### config.mk
export PLATFORM = ihp-sg13g2
export DESIGN_NAME = mc_flag_datapath
export DESIGN_NICKNAME = d
export VERILOG_FILES = /design/src/rtl/mc_pkg.sv /design/src/rtl/mc_out_slot.sv /design/src/rtl/mc_flag_datapath.sv
export SDC_FILE = /design/constraint.sdc
export NUM_CORES = 1
export LEC_CHECK = 0
export BUFFER_PORTS_ARGS = -buffer_cell sg13g2_buf_1
export CORE_MARGIN = 20
export CORE_UTILIZATION = 31
export CTS_CLUSTER_SIZE = 5
export DETAILED_ROUTE_END_ITERATION = 8
export PLACE_DENSITY = 0.5
export SKIP_CTS_REPAIR_TIMING = 1
export SKIP_LAST_GASP = 1
export SLEW_MARGIN = 20
export SYNTH_ARGS = -nofsm -noshare
export SYNTH_HDL_FRONTEND = slang
export SYNTH_HIERARCHICAL = 1
export SYNTH_SLANG_ARGS = --single-unit
### constraint.sdc
create_clock -name clk -period 2.6 [get_ports clk]
set_clock_uncertainty 0.15 [all_clocks]
set_input_delay 0.52 -clock clk [delete_from_list [all_inputs] [get_ports clk]]
set_output_delay 0.52 -clock clk [all_outputs]
set_load 0.01 [all_outputs]
### src/rtl/mc_pkg.sv
// Shared microcommand / flag index map for the controller-datapath interface.
package mc_pkg;

  localparam int unsigned NUM_UCMD  = 25;
  localparam int unsigned NUM_FLAGS = 5;

  // ucmd bit positions (bit k-1 carries controller output yk)
  localparam int unsigned UC_CLR_A = 0;
  localparam int unsigned UC_INC_A = 1;
  localparam int unsigned UC_DEC_A = 2;
  localparam int unsigned UC_LD_B  = 3;
  localparam int unsigned UC_ADD   = 4;
  localparam int unsigned UC_SUB   = 5;
  localparam int unsigned UC_SHL   = 7;
  localparam int unsigned UC_SHR   = 8;
  localparam int unsigned UC_LD_C  = 9;
  localparam int unsigned UC_DEC_C = 10;
  localparam int unsigned UC_EMIT  = 11;

  // x bit positions (bit k-1 carries flag xk)
  localparam int unsigned FL_AZERO     = 0;
  localparam int unsigned FL_ASIGN     = 1;
  localparam int unsigned FL_BGTA      = 2;
  localparam int unsigned FL_CNZ       = 3;
  localparam int unsigned FL_SLOT_FREE = 4;

  // A=0, C=0 and an empty slot after reset
  localparam logic [NUM_FLAGS-1:0] FLAGS_RST = 5'b10001;

endpackage

### src/rtl/mc_out_slot.sv
// Single-entry result register with valid/ready; flags results dropped on overrun.
module mc_out_slot #(
  parameter int unsigned WIDTH = 8
) (
  input  logic             clk,
  input  logic             rst,
  input  logic             emit,
  input  logic [WIDTH-1:0] data,
  input  logic             ready,
  output logic [WIDTH-1:0] dout,
  output logic             dout_valid,
  output logic             valid_nxt_c,
  output logic             drop_c
);

  logic load_c;

  // A full slot only accepts new data when it is drained in the same cycle
  always_comb begin
    load_c      = emit & (~dout_valid | ready);
    drop_c      = emit & dout_valid & ~ready;
    valid_nxt_c = dout_valid;
    if (load_c) begin
      valid_nxt_c = 1'b1;
    end else if (ready) begin
      valid_nxt_c = 1'b0;
    end
  end

  always_ff @(posedge clk or posedge rst) begin
    if (rst) begin
      dout       <= '0;
      dout_valid <= 1'b0;
    end else begin
      dout_valid <= valid_nxt_c;
      if (load_c) begin
        dout <= data;
      end
    end
  end

endmodule

### src/rtl/mc_flag_datapath.sv
// Operational unit executing controller microcommands and returning branch flags x1..x5.
module mc_flag_datapath
  import mc_pkg::*;
#(
  parameter int unsigned WIDTH    = 8,
  parameter int unsigned CW       = 4,
  parameter int unsigned CNT_INIT = 9
) (
  input  logic                 clk,
  input  logic                 rst,
  input  logic [NUM_UCMD-1:0]  ucmd,
  input  logic [WIDTH-1:0]     din,
  input  logic                 din_valid,
  output logic                 din_ack,
  output logic [WIDTH-1:0]     dout,
  output logic                 dout_valid,
  input  logic                 dout_ready,
  output logic [NUM_FLAGS-1:0] x,
  output logic                 err
);

  logic [WIDTH-1:0]     a_q, a_nxt;
  logic [WIDTH-1:0]     b_q, b_nxt;
  logic [CW-1:0]        c_q, c_nxt;
  logic                 ld_b_ok_c;
  logic                 err_nxt;
  logic [NUM_FLAGS-1:0] x_nxt;
  logic                 slot_valid_nxt_c;
  logic                 slot_drop_c;
  logic                 unused_ucmd;

  assign unused_ucmd = ^{ucmd[NUM_UCMD-1:12], ucmd[6]};

  mc_out_slot #(.WIDTH(WIDTH)) u_out_slot (
    .clk         (clk),
    .rst         (rst),
    .emit        (ucmd[UC_EMIT]),
    .data        (a_q),
    .ready       (dout_ready),
    .dout        (dout),
    .dout_valid  (dout_valid),
    .valid_nxt_c (slot_valid_nxt_c),
    .drop_c      (slot_drop_c)
  );

  // Next-state for A/B/C; y5/y6 read the old B, A has a single priority winner
  always_comb begin
    a_nxt     = a_q;
    b_nxt     = b_q;
    c_nxt     = c_q;
    ld_b_ok_c = ucmd[UC_LD_B] & din_valid;

    if (ucmd[UC_CLR_A]) begin
      a_nxt = '0;
    end else if (ucmd[UC_ADD]) begin
      a_nxt = a_q + b_q;
    end else if (ucmd[UC_SUB]) begin
      a_nxt = a_q - b_q;
    end else if (ucmd[UC_SHL]) begin
      a_nxt = a_q << 1;
    end else if (ucmd[UC_SHR]) begin
      a_nxt = a_q >> 1;
    end else if (ucmd[UC_INC_A] ^ ucmd[UC_DEC_A]) begin
      a_nxt = ucmd[UC_INC_A] ? a_q + WIDTH'(1) : a_q - WIDTH'(1);
    end

    if (ld_b_ok_c) begin
      b_nxt = din;
    end

    if (ucmd[UC_LD_C]) begin
      c_nxt = CW'(CNT_INIT);
    end else if (ucmd[UC_DEC_C] && (c_q != '0)) begin
      c_nxt = c_q - CW'(1);
    end

    err_nxt = err | (ucmd[UC_LD_B] & ~din_valid) | slot_drop_c;

    // Flags track post-update state so they are valid right after this edge
    x_nxt               = '0;
    x_nxt[FL_AZERO]     = (a_nxt == '0);
    x_nxt[FL_ASIGN]     = a_nxt[WIDTH-1];
    x_nxt[FL_BGTA]      = (b_nxt > a_nxt);
    x_nxt[FL_CNZ]       = (c_nxt != '0);
    x_nxt[FL_SLOT_FREE] = ~slot_valid_nxt_c;
  end

  always_ff @(posedge clk or posedge rst) begin
    if (rst) begin
      a_q     <= '0;
      b_q     <= '0;
      c_q     <= '0;
      din_ack <= 1'b0;
      err     <= 1'b0;
      x       <= FLAGS_RST;
    end else begin
      a_q     <= a_nxt;
      b_q     <= b_nxt;
      c_q     <= c_nxt;
      din_ack <= ld_b_ok_c;
      err     <= err_nxt;
      x       <= x_nxt;
    end
  end

endmodule

==> impl_results.html, run 1 <==
<table>
<tr><th>Metric</th><th>Value</th></tr>
<tr><th colspan="2">Outcome</th></tr>
<tr><td>Outcome</td><td>finished, final reports clean</td></tr>
<tr><th colspan="2">GRT</th></tr>
<tr><td>Metal3 GRT Util</td><td>0.0913</td></tr>
<tr><td>Via count of the first global-routing pass</td><td>2,906</td></tr>
<tr><td>First-pass GRT wire length</td><td>17.7 mm</td></tr>
<tr><td>Pin count of the biggest net entering global routing</td><td>9</td></tr>
<tr><td>All-layer global routing usage</td><td>0.0532</td></tr>
<tr><td>Busiest metal layer after global routing</td><td>Metal2</td></tr>
<tr><td>Global-route Metal2 utilization</td><td>0.125</td></tr>
<tr><td>GR Util Metal4</td><td>0</td></tr>
<tr><td>Antenna violations before repair</td><td>0</td></tr>
<tr><td>Leftover overflow at the end of global routing</td><td>0</td></tr>
<tr><th colspan="2">Route</th></tr>
<tr><td>DR WL/cell</td><td>25.6 µm</td></tr>
<tr><td>Via count normalized by instance count</td><td>6.44</td></tr>
<tr><td>Total routed wirelength</td><td>10.9 mm</td></tr>
<tr><td>DRC marker count from the first detailed-route iteration</td><td>152</td></tr>
<tr><td>Via count of the routed design</td><td>2,738</td></tr>
<tr><td>Drc violations</td><td>0</td></tr>
<tr><td>Number of routed nets with antenna violations</td><td>0</td></tr>
<tr><td>Pre-antenna DRT Iters</td><td>4</td></tr>
<tr><th colspan="2">Clock network</th></tr>
<tr><td>Clock root buffer master</td><td>buf_4</td></tr>
<tr><td>Reg clk slew, reported paths</td><td>0.04 ns</td></tr>
<tr><td>Number of buffers on the longest clock path</td><td>2</td></tr>
<tr><td>CTS sink cnt</td><td>35</td></tr>
<tr><td>H-tree depth reported by CTS</td><td>3</td></tr>
<tr><td>Total clock buffers created by CTS</td><td>9</td></tr>
<tr><td>Clock tree from TritonCTS</td><td>done</td></tr>
<tr><td>Clock network latency to the later pin of the worst-skew pair</td><td>0.21 ns</td></tr>
<tr><th colspan="2">Power and ir drop</th></tr>
<tr><td>Total design power</td><td>1.75 mW</td></tr>
<tr><td>Clock Power Share</td><td>0.147</td></tr>
<tr><td>Cell area power density</td><td>316 mW/mm²</td></tr>
<tr><td>Cell internal pwr</td><td>1.23 mW</td></tr>
<tr><td>Highest ir drop seen on vdd</td><td>3370 µV</td></tr>
<tr><td>Psw</td><td>0.517 mW</td></tr>
<tr><td>Leak</td><td>626 nW</td></tr>
<tr><td>Share of total power consumed by net switching</td><td>0.296</td></tr>
<tr><td>Combinational fraction of design power</td><td>0.334</td></tr>
<tr><td>Proportion of power drawn by flip-flops and latches</td><td>0.519</td></tr>
<tr><th colspan="2">Worst setup path</th></tr>
<tr><td>Max stage delay cell, worst path</td><td>dfrbpq_1</td></tr>
<tr><td>Type of origin of the critical path</td><td>flop</td></tr>
<tr><td>Cell count along the critical path</td><td>11</td></tr>
<tr><td>Cell family contributing the most delay on the critical path</td><td>compound AO/OA/AOI/OAI gates</td></tr>
<tr><td>Top fanout value on the critical path</td><td>7</td></tr>
<tr><td>CP Capture Point</td><td>x[2]$_DFF_PP0_</td></tr>
<tr><td>CP bufs+invs</td><td>1</td></tr>
<tr><td>Number of cells on the worst reg-to-reg path</td><td>11</td></tr>
<tr><td>R2R setup slack</td><td>0.35 ns</td></tr>
<tr><td>Ordered cell list for the critical path</td><td>buf_1, nor2b_1, a22oi_1, mux2_1, o21ai_1, a21oi_1, a221oi_1, a22oi_1, nand2b_1, and4_1, nor4_2</td></tr>
<tr><td>Crit-path most repeated cell</td><td>a22oi_1</td></tr>
<tr><td>Worst path required time</td><td>2.53 ns</td></tr>
<tr><td>Setup crit start</td><td>a_q[1]$_DFF_PP0_</td></tr>
<tr><td>WP data arrival</td><td>2.19 ns</td></tr>
<tr><td>Start of the worst register-to-register path</td><td>a_q[1]$_DFF_PP0_</td></tr>
<tr><td>Reg-to-reg endpoint</td><td>x[2]$_DFF_PP0_</td></tr>
<tr><td>Delay of the slowest critical-path stage</td><td>0.25 ns</td></tr>
<tr><td>Critical path start-end classification</td><td>reg2reg</td></tr>
<tr><td>Element type at the critical path end</td><td>flop</td></tr>
<tr><th colspan="2">Cells and area</th></tr>
<tr><td>Area overhead of the layout relative to synthesis</td><td>9.98%</td></tr>
<tr><td>Fill cell count</td><td>1,027</td></tr>
<tr><td>Fraction of final layout cells sized beyond drive strength 1</td><td>0.0353</td></tr>
<tr><td>Most frequent standard cell in the layout excluding fill and tap cells</td><td>buf_1</td></tr>
<tr><td>Count of non-filler cells in the finished layout</td><td>425</td></tr>
<tr><td>Top library cells by usage in the layout, fill and taps aside</td><td>buf_1, inv_1, dfrbpq_1</td></tr>
<tr><td>Share of the core filled with cells in the final layout</td><td>0.360</td></tr>
<tr><td>Post-Layout Inst Area</td><td>0.00552 mm²</td></tr>
<tr><td>Final-stage net count</td><td>459</td></tr>
<tr><td>Diodes inserted</td><td>0</td></tr>
<tr><th colspan="2">Yosys</th></tr>
<tr><td>Share of synthesized area occupied by flip-flops and latches</td><td>0.342</td></tr>
<tr><td>Syn Std Cell Area</td><td>0.00502 mm²</td></tr>
<tr><td>Ys Warns</td><td>4</td></tr>
<tr><td>Post-Synthesis Net Count</td><td>399</td></tr>
<tr><td>Seq cells post-synth</td><td>35</td></tr>
<tr><td>Top cell type by total area after synthesis</td><td>dfrbpq_1</td></tr>
<tr><td>Leading cell types by total area after synthesis</td><td>dfrbpq_1, mux2_1, a221oi_1</td></tr>
<tr><td>Post-synth cell types</td><td>31</td></tr>
<tr><td>Average size of a mapped cell</td><td>13.9 µm²</td></tr>
<tr><td>Share of Yosys cell area claimed by the top area cell type</td><td>0.342</td></tr>
<tr><td>Cells after Synth</td><td>362</td></tr>
<tr><th colspan="2">Timing</th></tr>
<tr><td>Number of hold-slack violations in the final timing report</td><td>0</td></tr>
<tr><td>Unrepaired setup endpoints after global routing</td><td>no</td></tr>
<tr><td>Max-fanout violation count</td><td>0</td></tr>
<tr><td>Number of max-slew violations in the final report</td><td>0</td></tr>
<tr><td>Tightest Pin Transition</td><td>0.304 ns</td></tr>
<tr><td>Maximum operating frequency</td><td>0.444 GHz</td></tr>
<tr><td>Fraction of the cycle the final worst path needs</td><td>0.867</td></tr>
<tr><td>TNS Setup</td><td>0 ns</td></tr>
<tr><td>Number of setup violations in the final report</td><td>0</td></tr>
<tr><td>Worst Setup Slack, final</td><td>0.345 ns</td></tr>
<tr><td>Fin Hold WS</td><td>0.166 ns</td></tr>
<tr><td>Relative slew slack</td><td>0.879</td></tr>
<tr><td>Fin crit period</td><td>2.25 ns</td></tr>
<tr><th colspan="2">Run</th></tr>
<tr><td>Count of max-cap constraint violations</td><td>0</td></tr>
<tr><th colspan="2">Placed design</th></tr>
<tr><td>GPL Wtd Cong</td><td>0.477</td></tr>
<tr><td>Port-buffer cells</td><td>38</td></tr>
<tr><td>DP Worst Slack</td><td>0.177 ns</td></tr>
<tr><td>Instance count after placement with tap cells included</td><td>411</td></tr>
<tr><td>Half-perimeter wire length after detailed placement</td><td>8.93 mm</td></tr>
<tr><td>Cell area after placement</td><td>0.00536 mm²</td></tr>
<tr><th colspan="2">Floorplanning</th></tr>
<tr><td>Io pins</td><td>53</td></tr>
<tr><td>Die width</td><td>167 µm</td></tr>
<tr><td>Placeable core region</td><td>0.0153 mm²</td></tr>
<tr><td>Overall die area</td><td>0.0280 mm²</td></tr>
<tr><td>Site row count</td><td>32</td></tr>
<tr><td>Number of well taps</td><td>0</td></tr>
<tr><td>Initial Utilization</td><td>0.327</td></tr>
<tr><td>Die height</td><td>167 µm</td></tr>
<tr><th colspan="2">Worst hold path</th></tr>
<tr><td>Hold/Removal Path Class</td><td>reg2reg</td></tr>
</table>
-- how the worst min path moves through the flow --
stage	from	endpoint	depth (start not counted)	slack [ns]
floorplan	c_q[3]$_DFF_PP0_	c_q[3]$_DFF_PP0_	2	0.15
global placement	err$_DFF_PP0_	err$_DFF_PP0_	2	0.15
detailed placement	err$_DFF_PP0_	err$_DFF_PP0_	2	0.16
CTS	u_out_slot/dout[4]$_DFFE_PP0P_	u_out_slot/dout[4]$_DFFE_PP0P_	1	0.17
global route	u_out_slot/dout[1]$_DFFE_PP0P_	u_out_slot/dout[1]$_DFFE_PP0P_	1	0.18
finish	u_out_slot/dout[4]$_DFFE_PP0P_	u_out_slot/dout[4]$_DFFE_PP0P_	1	0.17
-- synth_stat cells, drive strengths merged --
cell	instances
a22oi	7
and3	8
o21ai	24
or3	2
a221oi	22
nor2	28
or4	5
nor2b	13
nand4	1
nand3b	1
nand2b	14
xnor2	12
mux2	19
and4	8
nor3	14
nand2	28
buf	18
inv	31
dfrbpq	35
a21oi	28
xor2	3
nor4	11
nand3	3
or2	8
and2	12
a21o	7
-- registers in the layout (all words and copies together), names as in the netlist --
register	count
b_q	8
a_q	7
x	5
u_out_slot/dout_valid	1
err	1
c_q	4
u_out_slot/dout	8
din_ack	1
-- worst reg2reg max path: stages, from the launching register on --
cell	delay, ns
dfrbpq_1	0.25
buf_1	0.18
nor2b_1	0.19
a22oi_1	0.12
mux2_1	0.14
o21ai_1	0.18
a21oi_1	0.16
a221oi_1	0.25
a22oi_1	0.12
nand2b_1	0.14
and4_1	0.13
nor4_2	0.12
-- final cells by class --
cell class	count	area, µm²	area share
clock inverter	5	27.2	0.00493
sequential	35	1710	0.311
inverter	31	169	0.0306
timing repair buffer	67	490	0.0888
multi-input combinational	278	2990	0.541
clock buffer	9	131	0.0237
-- layer usage --
metal / wire length [µm] / vias up
Metal5: 0 / -
Metal4: 215 / 0
Metal3: 5110 / 40
Metal2: 5540 / 1253
Metal1: - / 1445
-- cells by family after synthesis --
logic type,Yosys count,synth area share
multiplexers,19,0.0687
XOR/XNOR,15,0.0434
AND/OR/NAND/NOR,156,0.293
buffers and inverters,49,0.0629
flip-flops,35,0.342
AO/OA/AOI/OAI,88,0.190
-- power by group through the flow --
stage / registers [mW] / logic (mW) / clock network (mW)
2_1_floorplan: 0.896 / 0.437 / 0
3_3_place_gp: 0.917 / 0.576 / 0
5_1_grt: 0.922 / 0.648 / 0.289
3_5_place_dp: 0.918 / 0.582 / 0
6_report: 0.907 / 0.583 / 0.256
4_1_cts: 0.910 / 0.584 / 0.266
Note: power is estimated with default switching activity, not from simulation.
==> run 2, diff against run 1 <==
--- a/config.mk
+++ b/config.mk
@@ -8,6 +8,7 @@
 export BUFFER_PORTS_ARGS = -buffer_cell sg13g2_buf_1
 export CORE_MARGIN = 20
 export CORE_UTILIZATION = 31
+export CTS_BUF_LIST = sg13g2_buf_8
 export CTS_CLUSTER_SIZE = 5
 export DETAILED_ROUTE_END_ITERATION = 8
 export PLACE_DENSITY = 0.5
==> run 2 against run 1 <==
  * Clock power rose by 59%
  * Wire length rose by 0.57%
  * Sequential power barely moved
  * First-iteration DRC count fell by 20%
  * Final cell count did not move
  * Hold slack got worse by 0.0028 ns
  * Via count rose by 0.29%
  * Largest power group unchanged
  * Highest routed layer unchanged
==> impl_results.html, run 2 (synthesized netlist as in run 1, its figures left out) <==
<table>
<tr><th>Metric</th><th>Value</th></tr>
<tr><th colspan="2">Worst setup path</th></tr>
<tr><td>Worst path required time</td><td>2.50 ns (-0.03 ns)</td></tr>
<tr><td>Type of origin of the critical path</td><td>primary input</td></tr>
<tr><td>Top fanout value on the critical path</td><td>8 (+1)</td></tr>
<tr><td>Critical path start-end classification</td><td>in2reg</td></tr>
<tr><td>Number of cells on the worst reg-to-reg path</td><td>11 (unchanged)</td></tr>
<tr><td>WP data arrival</td><td>2.19 ns (about the same)</td></tr>
<tr><td>Element type at the critical path end</td><td>flop</td></tr>
<tr><th colspan="2">Power and ir drop</th></tr>
<tr><td>Highest ir drop seen on vdd</td><td>3790 µV (+12%)</td></tr>
<tr><td>Psw</td><td>0.541 mW (+4.5%)</td></tr>
<tr><td>Cell internal pwr</td><td>1.36 mW (+11%)</td></tr>
<tr><td>Combinational fraction of design power</td><td>0.308 (-0.026)</td></tr>
<tr><td>Share of total power consumed by net switching</td><td>0.285 (-0.0115)</td></tr>
<tr><td>Cell area power density</td><td>339 mW/mm² (+7.2%)</td></tr>
<tr><td>Leak</td><td>623 nW (-0.44%)</td></tr>
<tr><td>Proportion of power drawn by flip-flops and latches</td><td>0.478 (-0.041)</td></tr>
<tr><td>Clock Power Share</td><td>0.214 (+0.067)</td></tr>
<tr><th colspan="2">Route</th></tr>
<tr><td>Drc violations</td><td>0 (unchanged)</td></tr>
<tr><td>Number of routed nets with antenna violations</td><td>0 (unchanged)</td></tr>
<tr><td>Via count normalized by instance count</td><td>6.46 (+0.29%)</td></tr>
<tr><td>DRC marker count from the first detailed-route iteration</td><td>121 (-20%)</td></tr>
<tr><td>Wire length on Metal4</td><td>223 µm (+3.7%)</td></tr>
<tr><td>Total routed wirelength</td><td>10.9 mm (+0.57%)</td></tr>
<tr><td>Via count of the routed design</td><td>2,746 (+0.29%)</td></tr>
<tr><td>Detail Route Metal3 WL</td><td>5.11 mm (about the same)</td></tr>
<tr><td>Metal2 wire length</td><td>5.59 mm (+0.94%)</td></tr>
<tr><td>Pre-antenna DRT Iters</td><td>4 (unchanged)</td></tr>
<tr><td>DR WL/cell</td><td>25.7 µm (+0.57%)</td></tr>
<tr><th colspan="2">Cells and area</th></tr>
<tr><td>Final-stage net count</td><td>459 (unchanged)</td></tr>
<tr><td>Fraction of final layout cells sized beyond drive strength 1</td><td>0.0353 (unchanged)</td></tr>
<tr><td>FF+latch area</td><td>0.00171 mm² (unchanged)</td></tr>
<tr><td>Area overhead of the layout relative to synthesis</td><td>11.6%</td></tr>
<tr><td>Most frequent standard cell in the layout excluding fill and tap cells</td><td>buf_1</td></tr>
<tr><td>Post-Layout Inst Area</td><td>0.00560 mm² (+1.5%)</td></tr>
<tr><td>Count of non-filler cells in the finished layout</td><td>425 (unchanged)</td></tr>
<tr><td>Fill cell count</td><td>1,025 (-0.19%)</td></tr>
<tr><td>Diodes inserted</td><td>0 (unchanged)</td></tr>
<tr><td>Top library cells by usage in the layout, fill and taps aside</td><td>buf_1, inv_1, dfrbpq_1</td></tr>
<tr><td>Area of the multi-input gates</td><td>0.00299 mm² (unchanged)</td></tr>
<tr><td>Top Registers</td><td>b_q: 8 flops, u_out_slot/dout: 8 flops, a_q: 7 flops</td></tr>
<tr><th colspan="2">Floorplanning</th></tr>
<tr><td>Io pins</td><td>53 (unchanged)</td></tr>
<tr><td>Overall die area</td><td>0.0280 mm² (unchanged)</td></tr>
<tr><td>Initial Utilization</td><td>0.327 (unchanged)</td></tr>
<tr><td>Die height</td><td>167 µm (unchanged)</td></tr>
<tr><td>Site row count</td><td>32 (unchanged)</td></tr>
<tr><td>Number of well taps</td><td>0 (unchanged)</td></tr>
<tr><td>Placeable core region</td><td>0.0153 mm² (unchanged)</td></tr>
<tr><td>Die width</td><td>167 µm (unchanged)</td></tr>
<tr><th colspan="2">Clock network</th></tr>
<tr><td>CTS sink cnt</td><td>35 (unchanged)</td></tr>
<tr><td>H-tree depth reported by CTS</td><td>3 (unchanged)</td></tr>
<tr><td>Clock tree from TritonCTS</td><td>done</td></tr>
<tr><td>Total clock buffers created by CTS</td><td>9 (unchanged)</td></tr>
<tr><td>Clock root buffer master</td><td>buf_8</td></tr>
<tr><td>Number of buffers on the longest clock path</td><td>2 (unchanged)</td></tr>
<tr><td>Clock network latency to the later pin of the worst-skew pair</td><td>0.17 ns (-0.04 ns)</td></tr>
<tr><td>Reg clk slew, reported paths</td><td>0.02 ns (-0.02 ns)</td></tr>
<tr><th colspan="2">Timing</th></tr>
<tr><td>Worst Setup Slack, final</td><td>0.305 ns (-0.0408 ns)</td></tr>
<tr><td>Maximum operating frequency</td><td>0.436 GHz (-1.8%)</td></tr>
<tr><td>Fin Hold WS</td><td>0.164 ns (-0.00283 ns)</td></tr>
<tr><td>Number of hold-slack violations in the final timing report</td><td>0 (unchanged)</td></tr>
<tr><td>Number of max-slew violations in the final report</td><td>0 (unchanged)</td></tr>
<tr><td>Relative slew slack</td><td>0.880 (about the same)</td></tr>
<tr><td>Fraction of the cycle the final worst path needs</td><td>0.883 (+0.0157)</td></tr>
<tr><td>Number of setup violations in the final report</td><td>0 (unchanged)</td></tr>
<tr><td>TNS Setup</td><td>0 ns (unchanged)</td></tr>
<tr><td>Unrepaired setup endpoints after global routing</td><td>no</td></tr>
<tr><td>Fin crit period</td><td>2.30 ns (+0.0408 ns)</td></tr>
<tr><td>Tightest Pin Transition</td><td>0.302 ns (-0.00155 ns)</td></tr>
<tr><td>Max-fanout violation count</td><td>0 (unchanged)</td></tr>
<tr><th colspan="2">Placed design</th></tr>
<tr><td>DP Worst Slack</td><td>0.177 ns (unchanged)</td></tr>
<tr><td>Half-perimeter wire length after detailed placement</td><td>8.93 mm (unchanged)</td></tr>
<tr><td>Port-buffer cells</td><td>38 (unchanged)</td></tr>
<tr><td>Instance count after placement with tap cells included</td><td>411 (unchanged)</td></tr>
<tr><td>Cell area after placement</td><td>0.00536 mm² (unchanged)</td></tr>
<tr><td>GPL Wtd Cong</td><td>0.477 (unchanged)</td></tr>
<tr><th colspan="2">Worst hold path</th></tr>
<tr><td>Number of cells traversed by the worst hold path</td><td>1 (unchanged)</td></tr>
<tr><td>Hold/Removal Path Class</td><td>reg2reg</td></tr>
<tr><th colspan="2">GRT</th></tr>
<tr><td>Leftover overflow at the end of global routing</td><td>0 (unchanged)</td></tr>
<tr><td>All-layer global routing usage</td><td>0.0537 (+0.000523)</td></tr>
<tr><td>First-pass GRT wire length</td><td>17.8 mm (+0.57%)</td></tr>
<tr><td>Antenna violations before repair</td><td>0 (unchanged)</td></tr>
<tr><td>Pin count of the biggest net entering global routing</td><td>9 (unchanged)</td></tr>
<tr><td>Via count of the first global-routing pass</td><td>2,912 (+0.21%)</td></tr>
<tr><th colspan="2">Outcome</th></tr>
<tr><td>Outcome</td><td>finished, final reports clean</td></tr>
<tr><th colspan="2">Run</th></tr>
<tr><td>Count of max-cap constraint violations</td><td>0 (unchanged)</td></tr>
</table>
run 2: changes by cell type in the layout (fill, tap and decap cells not counted):
cell   before  now
buf_8       0    9
buf_4       9    0
run 2: path summary, 6_finish.rpt:
kind,endpoint,slack (ns),startpoint
min in group asynchronous,u_out_slot/dout[3]$_DFFE_PP0P_,0.52,rst
max,x[2]$_DFF_PP0_,0.30,ucmd[4]
min,u_out_slot/dout[1]$_DFFE_PP0P_,0.16,u_out_slot/dout[1]$_DFFE_PP0P_
max in group asynchronous,a_q[2]$_DFF_PP0_,1.49,rst
min reg2reg,u_out_slot/dout[1]$_DFFE_PP0P_,0.16,u_out_slot/dout[1]$_DFFE_PP0P_
max reg2reg,x[2]$_DFF_PP0_,0.34,a_q[1]$_DFF_PP0_
run 2: area by class of cell:
type | count | share of cell area
multi-input combinational | 278 | 0.534
timing repair buffer | 67 | 0.0875
clock buffer | 9 | 0.0379
inverter | 31 | 0.0301
sequential | 35 | 0.306
clock inverter | 5 | 0.00486
run 2: worst max-delay path, cell delays in order:
cell	delay [ns]
buf_1	0.10
buf_2	0.15
buf_1	0.16
nor2b_1	0.07
a221oi_1	0.15
nand2_1	0.09
a221oi_1	0.27
buf_1	0.19
inv_1	0.05
a22oi_1	0.10
nand2b_1	0.12
and4_1	0.18
nor4_2	0.05
run 2: through the flow:
step	total power, mW	util
finish	1.90	0.365
global route	2.01	0.365
CTS	1.91	0.365
detailed placement	1.50	0.350
global placement	1.49	0.350
floorplan	1.33	-
run 2: power by group through the flow:
stage          clock network [mW]  logic, mW  registers, mW
2_1_floorplan                   0      0.437          0.896
3_3_place_gp                    0      0.576          0.917
3_5_place_dp                    0      0.582          0.918
4_1_cts                     0.416      0.584          0.913
5_1_grt                     0.439      0.648          0.924
6_report                    0.406      0.584          0.909
run 2: metal layers:
layer   part of all wire  global-route usage  vias to the layer above
Metal3              0.47              0.0918                       40
Metal2              0.51               0.127                     1264
Metal1                 -                   -                     1442
Metal5                 0                   0                        -
Metal4             0.020                   0                        0
==> run 3, diff against run 2 <==
--- a/config.mk
+++ b/config.mk
@@ -12,6 +12,7 @@
 export CTS_CLUSTER_SIZE = 5
 export DETAILED_ROUTE_END_ITERATION = 8
 export PLACE_DENSITY = 0.5
+export SETUP_SLACK_MARGIN = 0.5
 export SKIP_CTS_REPAIR_TIMING = 1
 export SKIP_LAST_GASP = 1
 export SLEW_MARGIN = 20
==> constraint.sdc (replaced) <==
create_clock -name clk -period 2.2 [get_ports clk]
set_clock_uncertainty 0.15 [all_clocks]
set_input_delay 0.44 -clock clk [delete_from_list [all_inputs] [get_ports clk]]
set_output_delay 0.44 -clock clk [all_outputs]
set_load 0.01 [all_outputs]
==> run 3 against run 2 <==
  * Critical endpoint unchanged
  * Sequential power up 19%
  * Wire length up 4.8%
  * Largest cell class unchanged
  * Hold slack worse by 0.0010 ns
==> impl_results.html, run 3 (synthesized netlist as in run 1, its figures left out) <==
<table>
<tr><th>Metric</th><th>Value</th></tr>
<tr><th colspan="2">Timing</th></tr>
<tr><td>TNS Setup</td><td>0 ns (unchanged)</td></tr>
<tr><td>Number of max-slew violations in the final report</td><td>0 (unchanged)</td></tr>
<tr><td>Tightest Pin Transition</td><td>0.283 ns (-0.0190 ns)</td></tr>
<tr><td>Unrepaired setup endpoints after global routing</td><td>yes</td></tr>
<tr><td>Max-fanout violation count</td><td>0 (unchanged)</td></tr>
<tr><td>Fraction of the cycle the final worst path needs</td><td>0.908</td></tr>
<tr><td>Relative slew slack</td><td>0.887 (+0.00760)</td></tr>
<tr><td>Number of setup violations in the final report</td><td>0 (unchanged)</td></tr>
<tr><td>Fin crit period</td><td>2.00 ns</td></tr>
<tr><td>Maximum operating frequency</td><td>0.501 GHz</td></tr>
<tr><td>Number of hold-slack violations in the final timing report</td><td>0 (unchanged)</td></tr>
<tr><th colspan="2">Route</th></tr>
<tr><td>Pre-antenna DRT Iters</td><td>4 (unchanged)</td></tr>
<tr><td>Via count normalized by instance count</td><td>6.14 (-4.9%)</td></tr>
<tr><td>Via count of the routed design</td><td>2,875 (+4.7%)</td></tr>
<tr><td>Detail Route Metal3 WL</td><td>5.12 mm (+0.16%)</td></tr>
<tr><td>Metal2 wire length</td><td>6.11 mm (+9.4%)</td></tr>
<tr><td>Highest metal used</td><td>Metal4</td></tr>
<tr><td>Number of routed nets with antenna violations</td><td>0 (unchanged)</td></tr>
<tr><td>Total routed wirelength</td><td>11.4 mm (+4.8%)</td></tr>
<tr><td>DR WL/cell</td><td>24.5 µm (-4.8%)</td></tr>
<tr><td>Drc violations</td><td>0 (unchanged)</td></tr>
<tr><td>DRC marker count from the first detailed-route iteration</td><td>146 (+21%)</td></tr>
<tr><td>Wire length on Metal4</td><td>217 µm (-2.7%)</td></tr>
<tr><th colspan="2">Placed design</th></tr>
<tr><td>Port-buffer cells</td><td>38 (unchanged)</td></tr>
<tr><td>Instance count after placement with tap cells included</td><td>433 (+5.4%)</td></tr>
<tr><td>GPL Wtd Cong</td><td>0.481 (+0.73%)</td></tr>
<tr><td>Half-perimeter wire length after detailed placement</td><td>9.23 mm (+3.4%)</td></tr>
<tr><th colspan="2">Clock network</th></tr>
<tr><td>H-tree depth reported by CTS</td><td>3 (unchanged)</td></tr>
<tr><td>Clock root buffer master</td><td>buf_8</td></tr>
<tr><td>Clock network latency to the later pin of the worst-skew pair</td><td>0.17 ns (about the same)</td></tr>
<tr><td>Number of buffers on the longest clock path</td><td>2 (unchanged)</td></tr>
<tr><td>Reg clk slew, reported paths</td><td>0.03 ns (about the same)</td></tr>
<tr><td>Clock tree from TritonCTS</td><td>done</td></tr>
<tr><td>CTS sink cnt</td><td>35 (unchanged)</td></tr>
<tr><td>Total clock buffers created by CTS</td><td>9 (unchanged)</td></tr>
<tr><th colspan="2">GRT</th></tr>
<tr><td>Antenna violations before repair</td><td>0 (unchanged)</td></tr>
<tr><td>Pin count of the biggest net entering global routing</td><td>9 (unchanged)</td></tr>
<tr><td>First-pass GRT wire length</td><td>17.9 mm (+0.53%)</td></tr>
<tr><td>Leftover overflow at the end of global routing</td><td>0 (unchanged)</td></tr>
<tr><td>All-layer global routing usage</td><td>0.0547 (+0.000977)</td></tr>
<tr><td>Via count of the first global-routing pass</td><td>2,840 (-2.5%)</td></tr>
<tr><th colspan="2">Power and ir drop</th></tr>
<tr><td>Share of total power consumed by net switching</td><td>0.287 (+0.00242)</td></tr>
<tr><td>Highest ir drop seen on vdd</td><td>5080 µV (+34%)</td></tr>
<tr><td>Psw</td><td>0.681 mW (+26%)</td></tr>
<tr><td>Proportion of power drawn by flip-flops and latches</td><td>0.455 (-0.023)</td></tr>
<tr><td>Total design power</td><td>2.37 mW (+25%)</td></tr>
<tr><td>Cell area power density</td><td>387 mW/mm² (+14%)</td></tr>
<tr><td>Combinational fraction of design power</td><td>0.339 (+0.031)</td></tr>
<tr><td>Cell internal pwr</td><td>1.69 mW (+24%)</td></tr>
<tr><td>Leak</td><td>597 nW (-4.3%)</td></tr>
<tr><td>Clock Power Share</td><td>0.206 (-0.008)</td></tr>
<tr><th colspan="2">Cells and area</th></tr>
<tr><td>Fill cell count</td><td>1,024 (-0.098%)</td></tr>
<tr><td>Count of non-filler cells in the finished layout</td><td>468 (+10%)</td></tr>
<tr><td>Area overhead of the layout relative to synthesis</td><td>21.9%</td></tr>
<tr><td>Top Registers</td><td>b_q: 8 flops, u_out_slot/dout: 8 flops, a_q: 7 flops</td></tr>
<tr><td>Top library cells by usage in the layout, fill and taps aside</td><td>buf_1, inv_1, dfrbpq_1</td></tr>
<tr><td>Fraction of final layout cells sized beyond drive strength 1</td><td>0.115 (+0.0801)</td></tr>
<tr><td>Share of the core filled with cells in the final layout</td><td>0.399 (+0.0339)</td></tr>
<tr><td>Diodes inserted</td><td>0 (unchanged)</td></tr>
<tr><td>Final-stage net count</td><td>500 (+8.9%)</td></tr>
<tr><td>Most frequent standard cell in the layout excluding fill and tap cells</td><td>buf_1</td></tr>
<tr><th colspan="2">Worst hold path</th></tr>
<tr><td>Hold/Removal Path Class</td><td>reg2reg</td></tr>
<tr><td>Startpoint of the tightest hold check path</td><td>err$_DFF_PP0_</td></tr>
<tr><th colspan="2">Worst setup path</th></tr>
<tr><td>Worst path required time</td><td>2.10 ns (-0.40 ns)</td></tr>
<tr><td>Setup crit start</td><td>ucmd[5]</td></tr>
<tr><td>Critical path start-end classification</td><td>in2reg</td></tr>
<tr><td>R2R setup slack</td><td>0.21 ns (-0.13 ns)</td></tr>
<tr><td>WP data arrival</td><td>1.89 ns (-0.30 ns)</td></tr>
<tr><td>Element type at the critical path end</td><td>flop</td></tr>
<tr><td>Type of origin of the critical path</td><td>primary input</td></tr>
<tr><td>Start of the worst register-to-register path</td><td>b_q[2]$_DFF_PP0_</td></tr>
<tr><td>Top fanout value on the critical path</td><td>7 (-1)</td></tr>
<tr><th colspan="2">Floorplanning</th></tr>
<tr><td>Overall die area</td><td>0.0280 mm² (unchanged)</td></tr>
<tr><td>Io pins</td><td>53 (unchanged)</td></tr>
<tr><td>Initial Utilization</td><td>0.327 (unchanged)</td></tr>
<tr><td>Placeable core region</td><td>0.0153 mm² (unchanged)</td></tr>
<tr><td>Number of well taps</td><td>0 (unchanged)</td></tr>
<tr><td>Site row count</td><td>32 (unchanged)</td></tr>
<tr><td>Die width</td><td>167 µm (unchanged)</td></tr>
<tr><td>Die height</td><td>167 µm (unchanged)</td></tr>
<tr><th colspan="2">Outcome</th></tr>
<tr><td>Outcome</td><td>finished, final reports clean</td></tr>
<tr><th colspan="2">Run</th></tr>
<tr><td>Count of max-cap constraint violations</td><td>0 (unchanged)</td></tr>
</table>
==> run 3: cell count changes in the layout (fill, tap and decap cells not counted), sizes merged <==
cell and change:
buf +41, inv +2
==> run 3: per-layer routing <==
metal	vias to the layer above	GRT usage
Metal1	1533	-
Metal2	1291	0.133
Metal3	51	0.0901
Metal4	0	0
Metal5	-	0
==> run 3: final cells by class <==
cell class	count	area, µm²	share of cell area
Clock inverter	7	38.1	0.00623
Sequential cell	35	1720	0.282
Multi-Input combinational cell	278	3090	0.504
Timing Repair Buffer	108	887	0.145
Inverter	31	172	0.0282
Clock buffer	9	212	0.0347
==> run 3: metrics by stage <==
stage | setup slack, ns | area (µm²) | hold WS [ns]
after global placement | -0.0232 | 5590 | 0.150
final | 0.203 | 6120 | 0.163
after floorplan | 0.313 | 5080 | 0.147
after CTS | 0.0894 | 5840 | 0.167
after detailed placement | -0.0511 | 5590 | 0.157
after global routing | 0.0580 | 6120 | 0.179
==> run 3: power by group through the flow <==
stage,clock [mW],combinational (mW),sequential [mW]
floorplan,0,0.526,1.06
global placement,0,0.728,1.08
detailed placement,0,0.733,1.09
CTS,0.499,0.738,1.08
global route,0.526,0.885,1.09
finish,0.488,0.803,1.08
==> run 3: path summary, 6_finish.rpt <==
path,end,depth (start not counted)
worst max-delay path,x[2]$_DFF_PP0_,12
worst min-delay path,err$_DFF_PP0_,2
worst max register to register,x[2]$_DFF_PP0_,12
worst min register to register,err$_DFF_PP0_,2
max in group asynchronous,a_q[1]$_DFF_PP0_,3
min in group asynchronous,u_out_slot/dout[3]$_DFFE_PP0P_,2
==> run 3: critical path: stages <==
cell and delay [ns]:
buf_1 0.14, or2_1 0.15, buf_1 0.10, a21oi_1 0.08
o21ai_1 0.11, buf_1 0.09, a221oi_1 0.23, a22oi_1 0.09
and2_1 0.11, o21ai_1 0.13, and4_1 0.18, nor4_2 0.04
